[config.mk]
export PLATFORM = ihp-sg13g2
export DESIGN_NAME = bnn_frame_loader
export DESIGN_NICKNAME = d
export VERILOG_FILES = /design/src/rtl/bnn_uart_pkg.sv /design/src/rtl/uart_byte_timer.sv /design/src/rtl/bnn_frame_loader.sv
export SDC_FILE = /design/constraint.sdc
export NUM_CORES = 1
export LEC_CHECK = 0
export ABC_AREA = 1
export BUFFER_PORTS_ARGS = -buffer_cell sg13g2_buf_2
export CAP_MARGIN = 5
export CORE_ASPECT_RATIO = 0.5
export CORE_MARGIN = 17
export CORE_UTILIZATION = 35
export CTS_BUF_LIST = sg13g2_buf_16
export DETAILED_ROUTE_END_ITERATION = 10
export PLACE_DENSITY = 0.5
export SETUP_SLACK_MARGIN = 0.1
export SLEW_MARGIN = 20
export SYNTH_ARGS = -nofsm -noshare
export SYNTH_HDL_FRONTEND = slang
export SYNTH_HIERARCHICAL = 1
export SYNTH_SLANG_ARGS = --single-unit
[constraint.sdc]
create_clock -name clk -period 4.1 [get_ports clk]
set_input_delay 0.41 -clock clk [delete_from_list [all_inputs] [get_ports clk]]
set_output_delay 0.41 -clock clk [all_outputs]
set_load 0.005 [all_outputs]
[src/rtl/bnn_uart_pkg.sv]
// Shared types and constants for the BNN UART input path.
package bnn_uart_pkg;

  typedef logic [7:0] byte_t;

  typedef enum logic [1:0] {
    ST_IDLE,
    ST_LOAD,
    ST_CHECK,
    ST_HOLD
  } state_t;

  localparam byte_t DEFAULT_SYNC_BYTE = 8'hA5;

  // Byte-lane index width; a single-byte payload still needs a 1-bit index.
  function automatic int idx_width(input int n);
    return (n > 1) ? $clog2(n) : 1;
  endfunction

endpackage

[src/rtl/uart_byte_timer.sv]
// Inter-byte timeout counter. Loaded with TIMEOUT_CYCLES-1 on every accepted
// byte and counted down once per cycle while running; expire marks the cycle
// in which the TIMEOUT_CYCLES-th consecutive idle cycle is in progress, so a
// byte arriving in that same cycle can still win. Saturates at zero.
module uart_byte_timer #(
  parameter int TIMEOUT_CYCLES = 4096
) (
  input  logic clk,
  input  logic rst_n,
  input  logic load,
  input  logic clear,
  input  logic run,
  output logic expire
);

  localparam int TW = $clog2(TIMEOUT_CYCLES + 1);
  localparam logic [TW-1:0] RELOAD = TW'(TIMEOUT_CYCLES - 1);

  logic [TW-1:0] count;

  // Down-counter: load has priority over clear, clear over counting.
  always_ff @(posedge clk or negedge rst_n) begin
    if (!rst_n) begin
      count <= '0;
    end else if (load) begin
      count <= RELOAD;
    end else if (clear) begin
      count <= '0;
    end else if (run && (count != '0)) begin
      count <= count - TW'(1);
    end
  end

  // Terminal-count compare; only meaningful while the owner is running it.
  assign expire = (count == '0);

endmodule

[src/rtl/bnn_frame_loader.sv]
// Sync-hunting frame assembler between the UART receiver and the BNN core.
//
//   state    | meaning
//   ---------+--------------------------------------------------------------
//   ST_IDLE  | hunting for the sync byte, everything else silently dropped
//   ST_LOAD  | collecting payload bytes into the assembly register
//   ST_CHECK | waiting for the XOR checksum byte
//   ST_HOLD  | checked frame presented on frame_data until the core takes it
module bnn_frame_loader
  import bnn_uart_pkg::*;
#(
  parameter int    PAYLOAD_BYTES  = 8,
  parameter byte_t SYNC_BYTE      = DEFAULT_SYNC_BYTE,
  parameter int    TIMEOUT_CYCLES = 4096
) (
  input  logic                       clk,
  input  logic                       rst_n,
  input  logic [7:0]                 rx_data,
  input  logic                       rx_valid,
  input  logic                       rx_err,
  output logic [PAYLOAD_BYTES*8-1:0] frame_data,
  output logic                       frame_valid,
  input  logic                       frame_ready,
  output logic                       busy,
  output logic                       csum_err,
  output logic                       abort_err,
  output logic                       ovf_err
);

  localparam int FW    = PAYLOAD_BYTES * 8;
  localparam int IDX_W = idx_width(PAYLOAD_BYTES);
  localparam logic [IDX_W-1:0] LAST_IDX = IDX_W'(PAYLOAD_BYTES - 1);

  state_t           state;
  logic [IDX_W-1:0] idx;
  byte_t            csum;
  logic [FW-1:0]    asm_q;

  logic in_frame;
  logic sync_hit;
  logic byte_take;
  logic tmr_load;
  logic tmr_clear;
  logic tmr_expire;

  // Timer control: reload on the sync byte and on every accepted frame byte;
  // outside LOAD/CHECK it is held at zero.
  always_comb begin
    in_frame  = (state == ST_LOAD) || (state == ST_CHECK);
    sync_hit  = (state == ST_IDLE) && rx_valid && (rx_data == SYNC_BYTE);
    byte_take = in_frame && rx_valid && !rx_err;
    tmr_load  = sync_hit || byte_take;
    tmr_clear = !in_frame;
  end

  uart_byte_timer #(
    .TIMEOUT_CYCLES(TIMEOUT_CYCLES)
  ) u_timer (
    .clk    (clk),
    .rst_n  (rst_n),
    .load   (tmr_load),
    .clear  (tmr_clear),
    .run    (in_frame),
    .expire (tmr_expire)
  );

  // Frame FSM with assembly register, running checksum and registered outputs.
  // rx_err beats a coincident byte; a coincident byte beats timer expiry.
  always_ff @(posedge clk or negedge rst_n) begin
    if (!rst_n) begin
      state       <= ST_IDLE;
      idx         <= '0;
      csum        <= '0;
      asm_q       <= '0;
      frame_data  <= '0;
      frame_valid <= 1'b0;
      busy        <= 1'b0;
      csum_err    <= 1'b0;
      abort_err   <= 1'b0;
      ovf_err     <= 1'b0;
    end else begin
      csum_err  <= 1'b0;
      abort_err <= 1'b0;
      ovf_err   <= 1'b0;

      unique case (state)
        ST_IDLE: begin
          if (sync_hit) begin
            idx   <= '0;
            csum  <= '0;
            busy  <= 1'b1;
            state <= ST_LOAD;
          end
        end

        ST_LOAD: begin
          if (rx_err) begin
            abort_err <= 1'b1;
            busy      <= 1'b0;
            state     <= ST_IDLE;
          end else if (rx_valid) begin
            for (int i = 0; i < PAYLOAD_BYTES; i++) begin
              if (idx == IDX_W'(i)) asm_q[i*8 +: 8] <= rx_data;
            end
            csum <= csum ^ rx_data;
            if (idx == LAST_IDX) begin
              state <= ST_CHECK;
            end else begin
              idx <= idx + IDX_W'(1);
            end
          end else if (tmr_expire) begin
            abort_err <= 1'b1;
            busy      <= 1'b0;
            state     <= ST_IDLE;
          end
        end

        ST_CHECK: begin
          if (rx_err) begin
            abort_err <= 1'b1;
            busy      <= 1'b0;
            state     <= ST_IDLE;
          end else if (rx_valid) begin
            if (rx_data == csum) begin
              frame_data  <= asm_q;
              frame_valid <= 1'b1;
              state       <= ST_HOLD;
            end else begin
              csum_err <= 1'b1;
              busy     <= 1'b0;
              state    <= ST_IDLE;
            end
          end else if (tmr_expire) begin
            abort_err <= 1'b1;
            busy      <= 1'b0;
            state     <= ST_IDLE;
          end
        end

        ST_HOLD: begin
          if (rx_valid) ovf_err <= 1'b1;
          if (frame_ready) begin
            frame_valid <= 1'b0;
            busy        <= 1'b0;
            state       <= ST_IDLE;
          end
        end

        default: begin
          frame_valid <= 1'b0;
          busy        <= 1'b0;
          state       <= ST_IDLE;
        end
      endcase
    end
  end

endmodule
After elaboration in Yosys (flattened, before gate mapping):

Index checks and enable logic that the tools add are counted.

* $add $sub $neg: 2
* equality and inequality tests: 24
* muxes and demuxes: 45
* bitwise gates (word level): 2
* reduce and logical (&&, ||, !) cells: 29

Operators by type and width (count)
* AND reduction 4 bit: 11
* 2-to-1 mux 13 bit: 3
* 2-to-1 mux 8 bit: 3
* 2-to-1 mux 1 bit: 21
* 2-to-1 mux 2 bit: 9
* one-hot mux 8 bit (2 select lines): 1
* != test 2 bit, second input constant: 7
* logical NOT 13 bit: 1
* nonzero test 13 bit: 1
* subtractor 13 x 1 -> 13 bit, second input constant: 1
* equality test 3 bit, second input constant: 4
* 2-to-1 mux 3 bit: 4
* AND reduction 5 bit: 2
* equality test 8 bit: 1
* equality test 8 bit, second input constant: 1
* one-hot mux 2 bit (4 select lines): 1
* XOR 8 bit: 1
* equality test 3 x 2 -> 1 bit, second input constant: 2
* != test 3 bit, second input constant: 2
* one-hot mux 3 bit (2 select lines): 1
* logical AND 1 bit: 5
* equality test 2 bit, second input constant: 2
* != test 4 x 3 -> 1 bit, second input constant: 1
* != test 4 bit, second input constant: 1
* other kinds (14): 16

* register bits after elaboration: 159
* input bits: 13

Longest topological paths before layout:

Gate-level depths: netlist of run 1.

* depth in word-level cells: 6
* gate-level depth with buffers: 16

Hierarchy:

Netlist of run 1, hierarchy kept.

By module, submodules not included
* bnn_frame_loader: times used 1, cells each 636, area each 11690.1 um2
* uart_byte_timer: times used 1, cells each 125, area each 1578.5 um2

Worst setup path before layout of run 1:

Ideal clock, no wire load.

* kind: reg-to-reg
* start point: reg, netlist name u_timer/count[0]
* end point: reg frame_data[0]
* library setup time: 0.126 ns
* arrival: 1.449 ns
* required time: 3.974 ns
* slack: 2.525 ns
* stages on the path, launching flop included: 17
* clock period less this slack: 1.575 ns
* cell sequence: dfrbpq_1 -> nor2_2 -> nand4_1 -> nor3_2 -> nand3_1 -> nor3_2 -> nand3_1 -> inv_1 -> nor2_1 -> nand2_1 -> nand2_1 -> nand2_2 -> buf_4 -> buf_16 -> buf_16 -> nand2_2 -> o21ai_1

RTL lines
* end signal: assignment: RTL line bnn_frame_loader.sv:125 `frame_data <= asm_q;`
* end: declaration: RTL line bnn_frame_loader.sv:21 `output logic [PAYLOAD_BYTES*8-1:0] frame_data,`

==> results.sh, run 1 <==
export IMPL_period_share_pct=59.6
export IMPL_wl_metal2_um=12900
export IMPL_netlist_top_cells_count="dfrbpq_1 (159), nand2_1 (151), o21ai_1 (151)"
export IMPL_grt_overflow_total=0
export IMPL_grt_usage_pct=5.96
export IMPL_power_total_mw=5.69
export IMPL_final_area_um2=15900
export IMPL_violations="fanout limit"
export IMPL_peakVddDrop_mv=4.85
export IMPL_crit_path_end="frame_data[2]$_DFFE_PN0P_"
export IMPL_ys_seq_elements=159
export IMPL_yosysMostFrequentCell="dfrbpq_1"
export IMPL_routed_wl_um=23300
export IMPL_num_rows=35
export IMPL_area_growth_pct=19.7
export IMPL_die_x_um=309
export IMPL_hpwl_um=16700
export IMPL_fin_hold_ws_ns=0.283
export IMPL_place_area_um2=13600
export IMPL_max_cap_violations=0
export IMPL_report_final_slew_viol_count=0
export IMPL_die_h_um=172
export IMPL_yosysSeqAreaShare_pct=58.7
export IMPL_rsz0062_at_grt="false"
export IMPL_setup_tns_ns=0
export IMPL_grt_pass1_vias=5755
export IMPL_path_clk_slew_ns=0.02
export IMPL_synth_cells=761
export IMPL_status="complete, but fails checks"
export IMPL_diodes=0
export IMPL_vias=5272
export IMPL_cp_data_required_time_ns=4.25
export IMPL_dieArea_um2=53100
export IMPL_ant_nets=0
export IMPL_finalSetupViolCount=0
export IMPL_syn_area_um2=13300
export IMPL_clock_skew_ns=0.00479
export IMPL_io_buffers=81
export IMPL_wire_per_inst_um=25.2
export IMPL_syn_nets=774
export IMPL_pin_count=82
export IMPL_grt_antenna_before_repair=0
export IMPL_wl_metal4_um=147
export IMPL_rrSetupSlack_ns=1.66
export IMPL_hold_viol_final=0
export IMPL_syn_mean_instance_area_um2=17.4
export IMPL_cts_inserted_buffers=49
export IMPL_start_kind="flip-flop"
export IMPL_drive_above_1_share_pct=20.6
export IMPL_cts_tree="built"
export IMPL_cts_repair_resized=0
export IMPL_synth_top_area_share_pct=58.7
export IMPL_worst_pin_slew_ns=0.330
export IMPL_cts_root_buf="buf_16"
export IMPL_yosys_cell_types_count=24
export IMPL_fmax_ghz=0.409
export IMPL_endpoint_kind="flip-flop"
export IMPL_initial_core_util_pct=36.5
export IMPL_firstDrtPassIters=4
export IMPL_finalWorstSetupSlack_ns=1.66
export IMPL_synth_area_leaders="dfrbpq_1 (59%), o21ai_1 (10%), nand2_1 (8.3%)"
export IMPL_reg2reg_from="u_timer/count[0]$_DFFE_PN0P_"
export IMPL_leakagePower_nw=1390
export IMPL_worst_ep_arrival_time_ns=2.59
export IMPL_grt_pass1_wl_um=37100
export IMPL_r2r_end="frame_data[2]$_DFFE_PN0P_"
export IMPL_synth_area_leader_cell="dfrbpq_1"
export IMPL_via_per_inst=5.70
export IMPL_synth_main_ff_cell="dfrbpq_1"
export IMPL_core_um2=36400
export IMPL_place_ws_ns=1.65
export IMPL_critPathMaxFanout=8
export IMPL_hold_path_class="flip-flop to flip-flop"
export IMPL_startpoint="u_timer/count[0]$_DFFE_PN0P_"
export IMPL_grt_max_degree=17
export IMPL_place_gp_congestion=0.450
export IMPL_r2r_cells=18
export IMPL_drtIter0Drc=178
export IMPL_synth_yosys_warnings=4
export IMPL_fin_crit_ns=2.44
export IMPL_postCtsSetupBuffers=0
export IMPL_clkSinkCount=159
export IMPL_nNetsFinal=939
export IMPL_slew_headroom_pct=86.8
export IMPL_drc=0
export IMPL_htreeDepth=5
export IMPL_clock_path_buffers=3
export IMPL_hold_buffers=0
export IMPL_power_density_nw_per_um2=358
export IMPL_route_metal3_wl_um=10200
export IMPL_drv_fanout=1
export IMPL_taps=0
export IMPL_clk_latency_ns=0.29
export IMPL_crit_type="flip-flop to flip-flop"
==> through the flow <==
| step | util [%] | std cells |
|---|---|---|
| floorplan | - | 761 |
| global placement | 37.5 | 875 |
| detailed placement | 37.5 | 875 |
| CTS | 43.6 | 925 |
| global route | 43.6 | 925 |
| finish | 43.6 | 925 |
==> state kept, by name, indices dropped and copies added (netlist names), 2 cells and up <==
name           count
asm_q             64
frame_data        64
u_timer/count     13
csum               8
idx                3
state              2
==> worst min path at each step <==
| stage | from | end | slack [ns] | cells after the start |
|---|---|---|---|---|
| after floorplan | u_timer/count[12]$_DFFE_PN0P_ | u_timer/count[12]$_DFFE_PN0P_ | 0.25 | 2 |
| after global placement | u_timer/count[12]$_DFFE_PN0P_ | u_timer/count[12]$_DFFE_PN0P_ | 0.27 | 2 |
| after detailed placement | u_timer/count[12]$_DFFE_PN0P_ | u_timer/count[12]$_DFFE_PN0P_ | 0.28 | 2 |
| after CTS | frame_ready | frame_valid$_DFFE_PN0P_ | 0.28 | 2 |
| after global routing | frame_ready | frame_valid$_DFFE_PN0P_ | 0.29 | 2 |
| final | u_timer/count[12]$_DFFE_PN0P_ | u_timer/count[12]$_DFFE_PN0P_ | 0.28 | 2 |
==> where the power goes <==
group / total [mW] / internal [mW] / switching, mW
registers: 2.62 / 2.51 / 0.112
clock network: 2.35 / 1.73 / 0.623
logic: 0.716 / 0.277 / 0.439
==> metal layers <==
metal	track usage [%]	share of wire, %	vias up
Metal5	0	0	-
Metal4	0	0.63	0
Metal3	9.96	44	22
Metal2	14.3	55	2390
Metal1	-	-	2860
==> critical path, cell delays in order, from the launching register on <==
cell and delay, ns:
dfrbpq_1 0.20, nor2_2 0.11, nand4_1 0.16, nor3_2 0.14, nand3_1 0.14, nor3_2 0.11, nand3_1 0.13, inv_1 0.07
nor2_1 0.06, nand2_1 0.04, nand2_1 0.07, nand2_2 0.09, buf_2 0.15, buf_1 0.18, buf_1 0.17, buf_1 0.15
buf_1 0.21, nand2_2 0.07, o21ai_1 0.05
==> layout make-up <==
class                   count  area (um2)
fillers                  2187       20500
clock buffers              49        2220
inverters                 111         628
clock inverters             1        5.44
repair buffers            154        1270
multi-input cells         451        3970
flip-flops and latches    159        7790
==> layout by cell type, fill, tap and decap left out <==
master,netlist,routed
inv_2,4,4
buf_16,10,49
nand4_1,3,3
buf_1,4,72
dfrbpq_1,159,159
nor2_2,3,3
inv_1,104,105
nor2_1,28,28
nor3_1,7,7
nand2b_1,1,1
nand2_2,47,47
nor2b_1,4,4
nand2_1,151,151
nand3_1,28,28
a22oi_1,3,3
inv_4,3,3
nand3b_1,9,9
xnor2_1,8,8
buf_2,2,82
o21ai_1,151,151
a21oi_1,5,5
nor3_2,3,3
==> cell families after synthesis <==
family	Yosys count	share of synthesized area [%]
AND/OR/NAND/NOR	284	18.1
AO/OA/AOI/OAI	159	10.9
flip-flops	159	58.7
buffers and inverters	151	11.4
XOR/XNOR	8	0.875
No activity file was read; power rests on OpenSTA's default activity.
==> run 2, diff against run 1 <==
--- a/config.mk
+++ b/config.mk
@@ -5,7 +5,7 @@
 export SDC_FILE = /design/constraint.sdc
 export NUM_CORES = 1
 export LEC_CHECK = 0
-export ABC_AREA = 1
+export ABC_AREA = 0
 export BUFFER_PORTS_ARGS = -buffer_cell sg13g2_buf_2
 export CAP_MARGIN = 5
 export CORE_ASPECT_RATIO = 0.5
@@ -13,7 +13,7 @@
 export CORE_UTILIZATION = 35
 export CTS_BUF_LIST = sg13g2_buf_16
 export DETAILED_ROUTE_END_ITERATION = 10
-export PLACE_DENSITY = 0.5
+export PLACE_DENSITY = 0.51
 export SETUP_SLACK_MARGIN = 0.1
 export SLEW_MARGIN = 20
 export SYNTH_ARGS = -nofsm -noshare
==> constraint.sdc (replaced) <==
create_clock -name clk -period 2.45 [get_ports clk]
set_input_delay 0.245 -clock clk [delete_from_list [all_inputs] [get_ports clk]]
set_output_delay 0.245 -clock clk [all_outputs]
set_load 0.005 [all_outputs]
==> run 2 against run 1 <==
The flow still finishes with violations (fanout limit); die area down 4.4%; via count shrank 16%; register-to-register slack got worse by 0.98 ns; sequential power increased by 45%; final cell count down 26%; critical path depth down 12; combinational power down 49%; maximum frequency grew 38%; clock power increased by 68%; routed wire length is 0.27% higher; area after synthesis fell by 5.2%.
==> results.sh, run 2 <==
export IMPL_status="complete, but fails checks"
export IMPL_violations="fanout limit"
export IMPL_final_cells=687
export IMPL_grt_usage_pct=6.13
export IMPL_firstDrtPassIters=4
export IMPL_pin_count=82
export IMPL_final_common_cell="dfrbpq_1"
export IMPL_grt_pass1_wl_um=35500
export IMPL_yosysMostFrequentCell="dfrbpq_1"
export IMPL_fillCellCount=1908
export IMPL_fin_hold_ws_ns=0.151
export IMPL_path_clk_slew_ns=0.02
export IMPL_worst_ep_arrival_time_ns=1.94
export IMPL_max_cap_violations=0
export IMPL_die_x_um=302
export IMPL_seqPwrFrac_pct=47.0
export IMPL_io_buffers=81
export IMPL_routed_wl_um=23300
export IMPL_finalSetupViolCount=0
export IMPL_cts_repair_resized=0
export IMPL_vias=4406
export IMPL_ant_nets=0
export IMPL_place_area_um2=13300
export IMPL_die_h_um=168
export IMPL_start_kind="flip-flop"
export IMPL_hold_path_class="input port to flip-flop"
export IMPL_leakagePower_nw=1310
export IMPL_place_gp_congestion=0.455
export IMPL_fmax_ghz=0.563
export IMPL_wire_per_inst_um=34.0
export IMPL_path_buf_inv=2
export IMPL_cts_inserted_buffers=49
export IMPL_clkSinkCount=159
export IMPL_drc=0
export IMPL_hpwl_um=16900
export IMPL_crit_path_frequent_cell="buf_1"
export IMPL_diodes=0
export IMPL_yosys_cell_types_count=34
export IMPL_period_share_pct=72.4
export IMPL_taps=0
export IMPL_endpoint_kind="flip-flop"
export IMPL_yosysSeqAreaShare_pct=61.9
export IMPL_switching_power_mw=1.35
export IMPL_wl_metal4_um=243
export IMPL_fin_crit_ns=1.77
export IMPL_syn_area_um2=12600
export IMPL_power_frac_comb_pct=4.5
export IMPL_peakVddDrop_mv=9.69
export IMPL_synth_area_leader_cell="dfrbpq_1"
export IMPL_switching_share_pct=16.6
export IMPL_report_final_slew_viol_count=0
export IMPL_route_metal3_wl_um=10600
export IMPL_num_rows=34
export IMPL_cts_tree="built"
export IMPL_ys_seq_elements=159
export IMPL_grt_pass1_vias=4743
export IMPL_final_cell_mix="dfrbpq_1 (159), mux2_1 (127), buf_2 (84)"
export IMPL_postCtsSetupBuffers=0
export IMPL_core_um2=34400
export IMPL_netlist_top_cells_count="dfrbpq_1 (159), mux2_1 (127), nor2_1 (28)"
export IMPL_crit_family="simple AND/OR/NAND/NOR gates"
export IMPL_cts_root_buf="buf_16"
export IMPL_slew_headroom_pct=79.2
export IMPL_clock_skew_ns=0.00585
export IMPL_power_density_nw_per_um2=524
export IMPL_clk_latency_ns=0.29
export IMPL_multi_input_area_um2=4140
export IMPL_grt_max_degree=17
export IMPL_clock_path_buffers=3
export IMPL_wl_metal2_um=12500
export IMPL_hold_buffers=0
export IMPL_clkPwrFrac_pct=48.6
export IMPL_grt_antenna_before_repair=0
export IMPL_critPathMaxFanout=8
export IMPL_hold_viol_final=0
export IMPL_via_per_inst=6.41
export IMPL_dp_cells=637
export IMPL_htreeDepth=5
export IMPL_fin_util_pct=45.1
export IMPL_grt_overflow_total=0
export IMPL_crit_type="flip-flop to flip-flop"
export IMPL_area_growth_pct=23.2
export IMPL_synth_yosys_warnings=4
export IMPL_crit_chain="nand2b_1 -> nor2_2 -> buf_1 -> nand4_1 -> buf_1 -> mux2_1"
export IMPL_worst_pin_slew_ns=0.522
export IMPL_crit_slowest_cell="nand4_1"
export IMPL_synth_area_leaders="dfrbpq_1 (62%), mux2_1 (18%), o21ai_1 (1.8%)"
export IMPL_routed_top_layer="Metal4"
export IMPL_drtIter0Drc=144
export IMPL_syn_nets=544
export IMPL_drv_fanout=1
export IMPL_nNetsFinal=701
export IMPL_seqCellArea_um2=7790
export IMPL_dieArea_um2=50800
export IMPL_max_stage_delay_ns=0.38
export IMPL_rsz0062_at_grt="false"
export IMPL_drive_above_1_share_pct=20.7
export IMPL_final_area_um2=15500
export IMPL_synth_main_ff_cell="dfrbpq_1"
export IMPL_top_regs="asm_q x64, frame_data x64, u_timer/count x13"
export IMPL_internal_power_mw=6.76
export IMPL_setup_tns_ns=0
export IMPL_synth_cells=531
export IMPL_cp_data_required_time_ns=2.61
export IMPL_syn_mean_instance_area_um2=23.7
export IMPL_initial_core_util_pct=36.6
export IMPL_synth_top_area_share_pct=61.9
-- run 2: cell types whose count changed after synthesis, moves of 8 or more --
cell      change
nand3b_1      -8
nor2b_1       +8
buf_1        +10
nand2_2      -46
mux2_1      +127
o21ai_1     -126
inv_1        -81
nand4_1       +9
nand3_1      -18
nand2_1     -140
a22oi_1       +9
buf_4        -12
-- run 2: cells by family (layout without fill, tap and decap cells) --
| group | after synthesis | after routing | synth area share [%] |
|---|---|---|---|
| buffers and inverters | 62 | 218 | 5.14 |
| XOR/XNOR | 8 | 8 | 0.923 |
| multiplexers | 127 | 127 | 18.3 |
| AND/OR/NAND/NOR | 121 | 121 | 9.35 |
| flip-flops | 159 | 159 | 61.9 |
| AO/OA/AOI/OAI | 54 | 54 | 4.34 |
-- run 2: stage by stage --
step | worst slack (ns) | power (mW)
finish | 0.675 | 8.11
global route | 0.546 | 8.32
CTS | 0.698 | 8.14
detailed placement | 0.539 | 4.19
global placement | 0.622 | 4.19
floorplan | 0.861 | 4.05
-- run 2: layer usage --
layer / track usage [%] / up-vias
Metal1: - / 2322
Metal2: 14.6 / 2043
Metal3: 10.3 / 41
Metal4: 0 / 0
Metal5: 0 / -
-- run 2: power by group through the flow --
| stage | logic, mW | clock network, mW | registers, mW |
|---|---|---|---|
| after floorplan | 0.249 | 0 | 3.80 |
| after global placement | 0.358 | 0 | 3.83 |
| after detailed placement | 0.359 | 0 | 3.83 |
| after CTS | 0.363 | 3.97 | 3.81 |
| after global routing | 0.404 | 4.09 | 3.82 |
| final | 0.363 | 3.94 | 3.81 |
-- run 2: area by class of cell --
| class | count | share of cell area, % |
|---|---|---|
| Sequential cell | 159 | 50.3 |
| Multi-Input combinational cell | 310 | 26.7 |
| Clock buffer | 49 | 14.3 |
| Timing Repair Buffer | 143 | 7.68 |
| Inverter | 25 | 0.902 |
| Clock inverter | 1 | 0.0351 |
-- run 2: worst paths after layout --
| check | from | to | slack [ns] | depth (start not counted) |
|---|---|---|---|---|
| min in group asynchronous | rst_n | frame_data[3]$_DFFE_PN0P_ | 0.23 | 1 |
| worst max register to register | state[0]$_DFFE_PN0P_ | asm_q[11]$_DFFE_PN0P_ | 0.68 | 6 |
| max in group asynchronous | rst_n | frame_data[36]$_DFFE_PN0P_ | 1.43 | 4 |
| worst max-delay path | state[0]$_DFFE_PN0P_ | asm_q[11]$_DFFE_PN0P_ | 0.68 | 6 |
| worst min-delay path | frame_ready | frame_valid$_DFFE_PN0P_ | 0.15 | 2 |
| worst min register to register | asm_q[46]$_DFFE_PN0P_ | asm_q[46]$_DFFE_PN0P_ | 0.28 | 2 |
-- run 2: worst reg2reg max path, stage delays in order (launching register included) --
cell and delay [ns]:
dfrbpq_1 0.27, nand2b_1 0.24, nor2_2 0.20, buf_1 0.20
nand4_1 0.38, buf_1 0.21, mux2_1 0.16
==> run 3, diff against run 2 <==
--- a/config.mk
+++ b/config.mk
@@ -5,7 +5,7 @@
 export SDC_FILE = /design/constraint.sdc
 export NUM_CORES = 1
 export LEC_CHECK = 0
-export ABC_AREA = 0
+export ABC_AREA = 1
 export BUFFER_PORTS_ARGS = -buffer_cell sg13g2_buf_2
 export CAP_MARGIN = 5
 export CORE_ASPECT_RATIO = 0.5
@@ -13,7 +13,7 @@
 export CORE_UTILIZATION = 35
 export CTS_BUF_LIST = sg13g2_buf_16
 export DETAILED_ROUTE_END_ITERATION = 10
-export PLACE_DENSITY = 0.51
+export PLACE_DENSITY = 0.5
 export SETUP_SLACK_MARGIN = 0.1
 export SLEW_MARGIN = 20
 export SYNTH_ARGS = -nofsm -noshare
==> constraint.sdc (replaced) <==
create_clock -name clk -period 1.65 [get_ports clk]
set_input_delay 0.165 -clock clk [delete_from_list [all_inputs] [get_ports clk]]
set_output_delay 0.165 -clock clk [all_outputs]
set_load 0.005 [all_outputs]
==> run 3 against run 2 <==
The run still ends with fanout limit unresolved; first-iteration DRC count up 63%; final cell count up 43%; clock skew down 0.00073 ns; via count up 21%; hold slack worse by 0.093 ns; clock power up 48%; combinational power rose to 5.8 times the previous value; maximum frequency up 10%; total power up 78%; sequential share of layout area down 4.3 points; routed wire length up 3.2%; utilization up 1.5 points.
==> results.sh, run 3 (same netlist as run 1, synthesis figures left out) <==
export IMPL_dp_cells=919
export IMPL_vias=5343
export IMPL_area_growth_pct=27.6
export IMPL_endpoint_kind="flip-flop"
export IMPL_worst_pin_slew_ns=0.321
export IMPL_start_kind="flip-flop"
export IMPL_cts_tree="built"
export IMPL_cts_inserted_buffers=49
export IMPL_max_cap_violations=0
export IMPL_seqPwrFrac_pct=45.0
export IMPL_wire_per_inst_um=24.6
export IMPL_fin_crit_ns=1.61
export IMPL_drc=0
export IMPL_num_rows=35
export IMPL_period_share_pct=97.6
export IMPL_dieArea_um2=53100
export IMPL_switching_power_mw=3.02
export IMPL_status="complete, but fails checks"
export IMPL_route_metal3_wl_um=10000
export IMPL_grt_max_degree=17
export IMPL_fmax_ghz=0.621
export IMPL_final_common_cell="dfrbpq_1"
export IMPL_power_frac_comb_pct=14.6
export IMPL_finalSetupViolCount=0
export IMPL_power_density_nw_per_um2=854
export IMPL_critPathMaxFanout=8
export IMPL_wl_metal2_um=13900
export IMPL_top_regs="asm_q x64, frame_data x64, u_timer/count x13"
export IMPL_grt_overflow_total=0
export IMPL_core_um2=36400
export IMPL_initial_core_util_pct=36.5
export IMPL_final_cells=981
export IMPL_drv_fanout=1
export IMPL_hold_buffers=0
export IMPL_clkPwrFrac_pct=40.5
export IMPL_cts_root_buf="buf_16"
export IMPL_nNetsFinal=994
export IMPL_grt_usage_pct=6.14
export IMPL_via_per_inst=5.45
export IMPL_hold_path_class="input port to flip-flop"
export IMPL_die_h_um=172
export IMPL_report_final_slew_viol_count=0
export IMPL_grt_pass1_wl_um=38200
export IMPL_wl_metal4_um=197
export IMPL_internal_power_mw=11.4
export IMPL_pin_count=82
export IMPL_finalWorstSetupSlack_ns=0.0394
export IMPL_violations="fanout limit"
export IMPL_taps=0
export IMPL_clk_latency_ns=0.29
export IMPL_clock_skew_ns=0.00513
export IMPL_grt_pass1_vias=5762
export IMPL_hold_viol_final=0
export IMPL_final_cell_mix="dfrbpq_1 (156), o21ai_1 (151), nand2_1 (142)"
export IMPL_power_total_mw=14.5
export IMPL_firstDrtPassIters=4
export IMPL_ant_nets=0
export IMPL_place_ws_ns=0.0202
export IMPL_crit_path_end="frame_data[45]$_DFFE_PN0P_"
export IMPL_die_x_um=309
export IMPL_r2r_end="frame_data[45]$_DFFE_PN0P_"
export IMPL_drive_above_1_share_pct=24.9
export IMPL_cp_data_required_time_ns=1.80
export IMPL_hpwl_um=17400
export IMPL_path_clk_slew_ns=0.02
export IMPL_slew_headroom_pct=87.2
export IMPL_routed_wl_um=24100
export IMPL_htreeDepth=5
export IMPL_startpoint="u_timer/count[0]$_DFFE_PN0P_"
export IMPL_reg2reg_from="u_timer/count[0]$_DFFE_PN0P_"
export IMPL_rrSetupSlack_ns=0.04
export IMPL_io_buffers=81
export IMPL_clock_path_buffers=3
export IMPL_worst_ep_arrival_time_ns=1.76
export IMPL_switching_share_pct=20.9
export IMPL_rsz0062_at_grt="true"
export IMPL_clkSinkCount=159
export IMPL_crit_type="flip-flop to flip-flop"
export IMPL_leakagePower_nw=1340
export IMPL_peakVddDrop_mv=11.3
export IMPL_grt_antenna_before_repair=0
export IMPL_drtIter0Drc=235
export IMPL_diodes=0
export IMPL_r2r_cells=16
export IMPL_place_gp_congestion=0.442
## run 3: critical path, cell delays in order (launching register included)
cell	delay [ns]
dfrbpq_2	0.18
nor2_2	0.07
nand4_1	0.13
nor3_2	0.10
nand3_1	0.13
nor3_2	0.11
nand3_1	0.11
inv_1	0.07
nor2_2	0.04
nand2_2	0.04
nand2_2	0.05
nand2_2	0.07
buf_8	0.11
buf_2	0.09
buf_8	0.09
nand2_2	0.05
o21ai_1	0.04
## run 3: worst min-delay path by stage
stage / from / endpoint / slack (ns) / cells past startpoint
2_1_floorplan: frame_ready / frame_valid$_DFFE_PN0P_ / 0.24 / 1
3_3_place_gp: u_timer/count[12]$_DFFE_PN0P_ / u_timer/count[12]$_DFFE_PN0P_ / 0.27 / 2
3_5_place_dp: u_timer/count[12]$_DFFE_PN0P_ / u_timer/count[12]$_DFFE_PN0P_ / 0.27 / 2
4_1_cts: frame_ready / frame_valid$_DFFE_PN0P_ / 0.04 / 2
5_1_grt: frame_ready / frame_valid$_DFFE_PN0P_ / 0.06 / 2
6_report: frame_ready / frame_valid$_DFFE_PN0P_ / 0.06 / 2
## run 3: final cells by class
class,count,area (um2)
fill,2161,19500
multi-input combinational,451,4010
clock buffer,49,2220
timing repair buffer,209,2270
sequential,159,7790
inverter,111,630
clock inverter,2,10.9
## run 3: metrics by stage
stage,setup TNS [ns],hold WS (ns),util (%),instance area [um2]
floorplan,0,0.244,-,13300
global placement,-0.00921,0.271,39.1,14200
detailed placement,0,0.265,39.1,14200
CTS,0,0.0414,46.0,16700
global route,-5.79,0.0639,46.5,16900
finish,0,0.0572,46.5,16900
## run 3: per-layer routing
| metal | track usage, % | vias up | part of all wire, % |
|---|---|---|---|
| Metal1 | - | 2985 | - |
| Metal2 | 15.5 | 2331 | 58 |
| Metal3 | 9.70 | 27 | 42 |
| Metal4 | 0 | 0 | 0.82 |
| Metal5 | 0 | - | 0 |
## run 3: power by group through the flow
stage | clock (mW) | sequential (mW) | combinational, mW
2_1_floorplan | 0 | 6.47 | 1.42
3_3_place_gp | 0 | 6.53 | 1.96
3_5_place_dp | 0 | 6.54 | 1.97
4_1_cts | 5.91 | 6.51 | 2.03
5_1_grt | 6.09 | 6.56 | 2.39
6_report | 5.85 | 6.50 | 2.11
## run 3: what timing repair did
| action | CTS | global route |
|---|---|---|
| pin swaps | 0 | 1 |
| gates resized for setup | 22 | 29 |
| setup buffers | 4 | 7 |
| endpoints found under the setup margin | 58 | 87 |
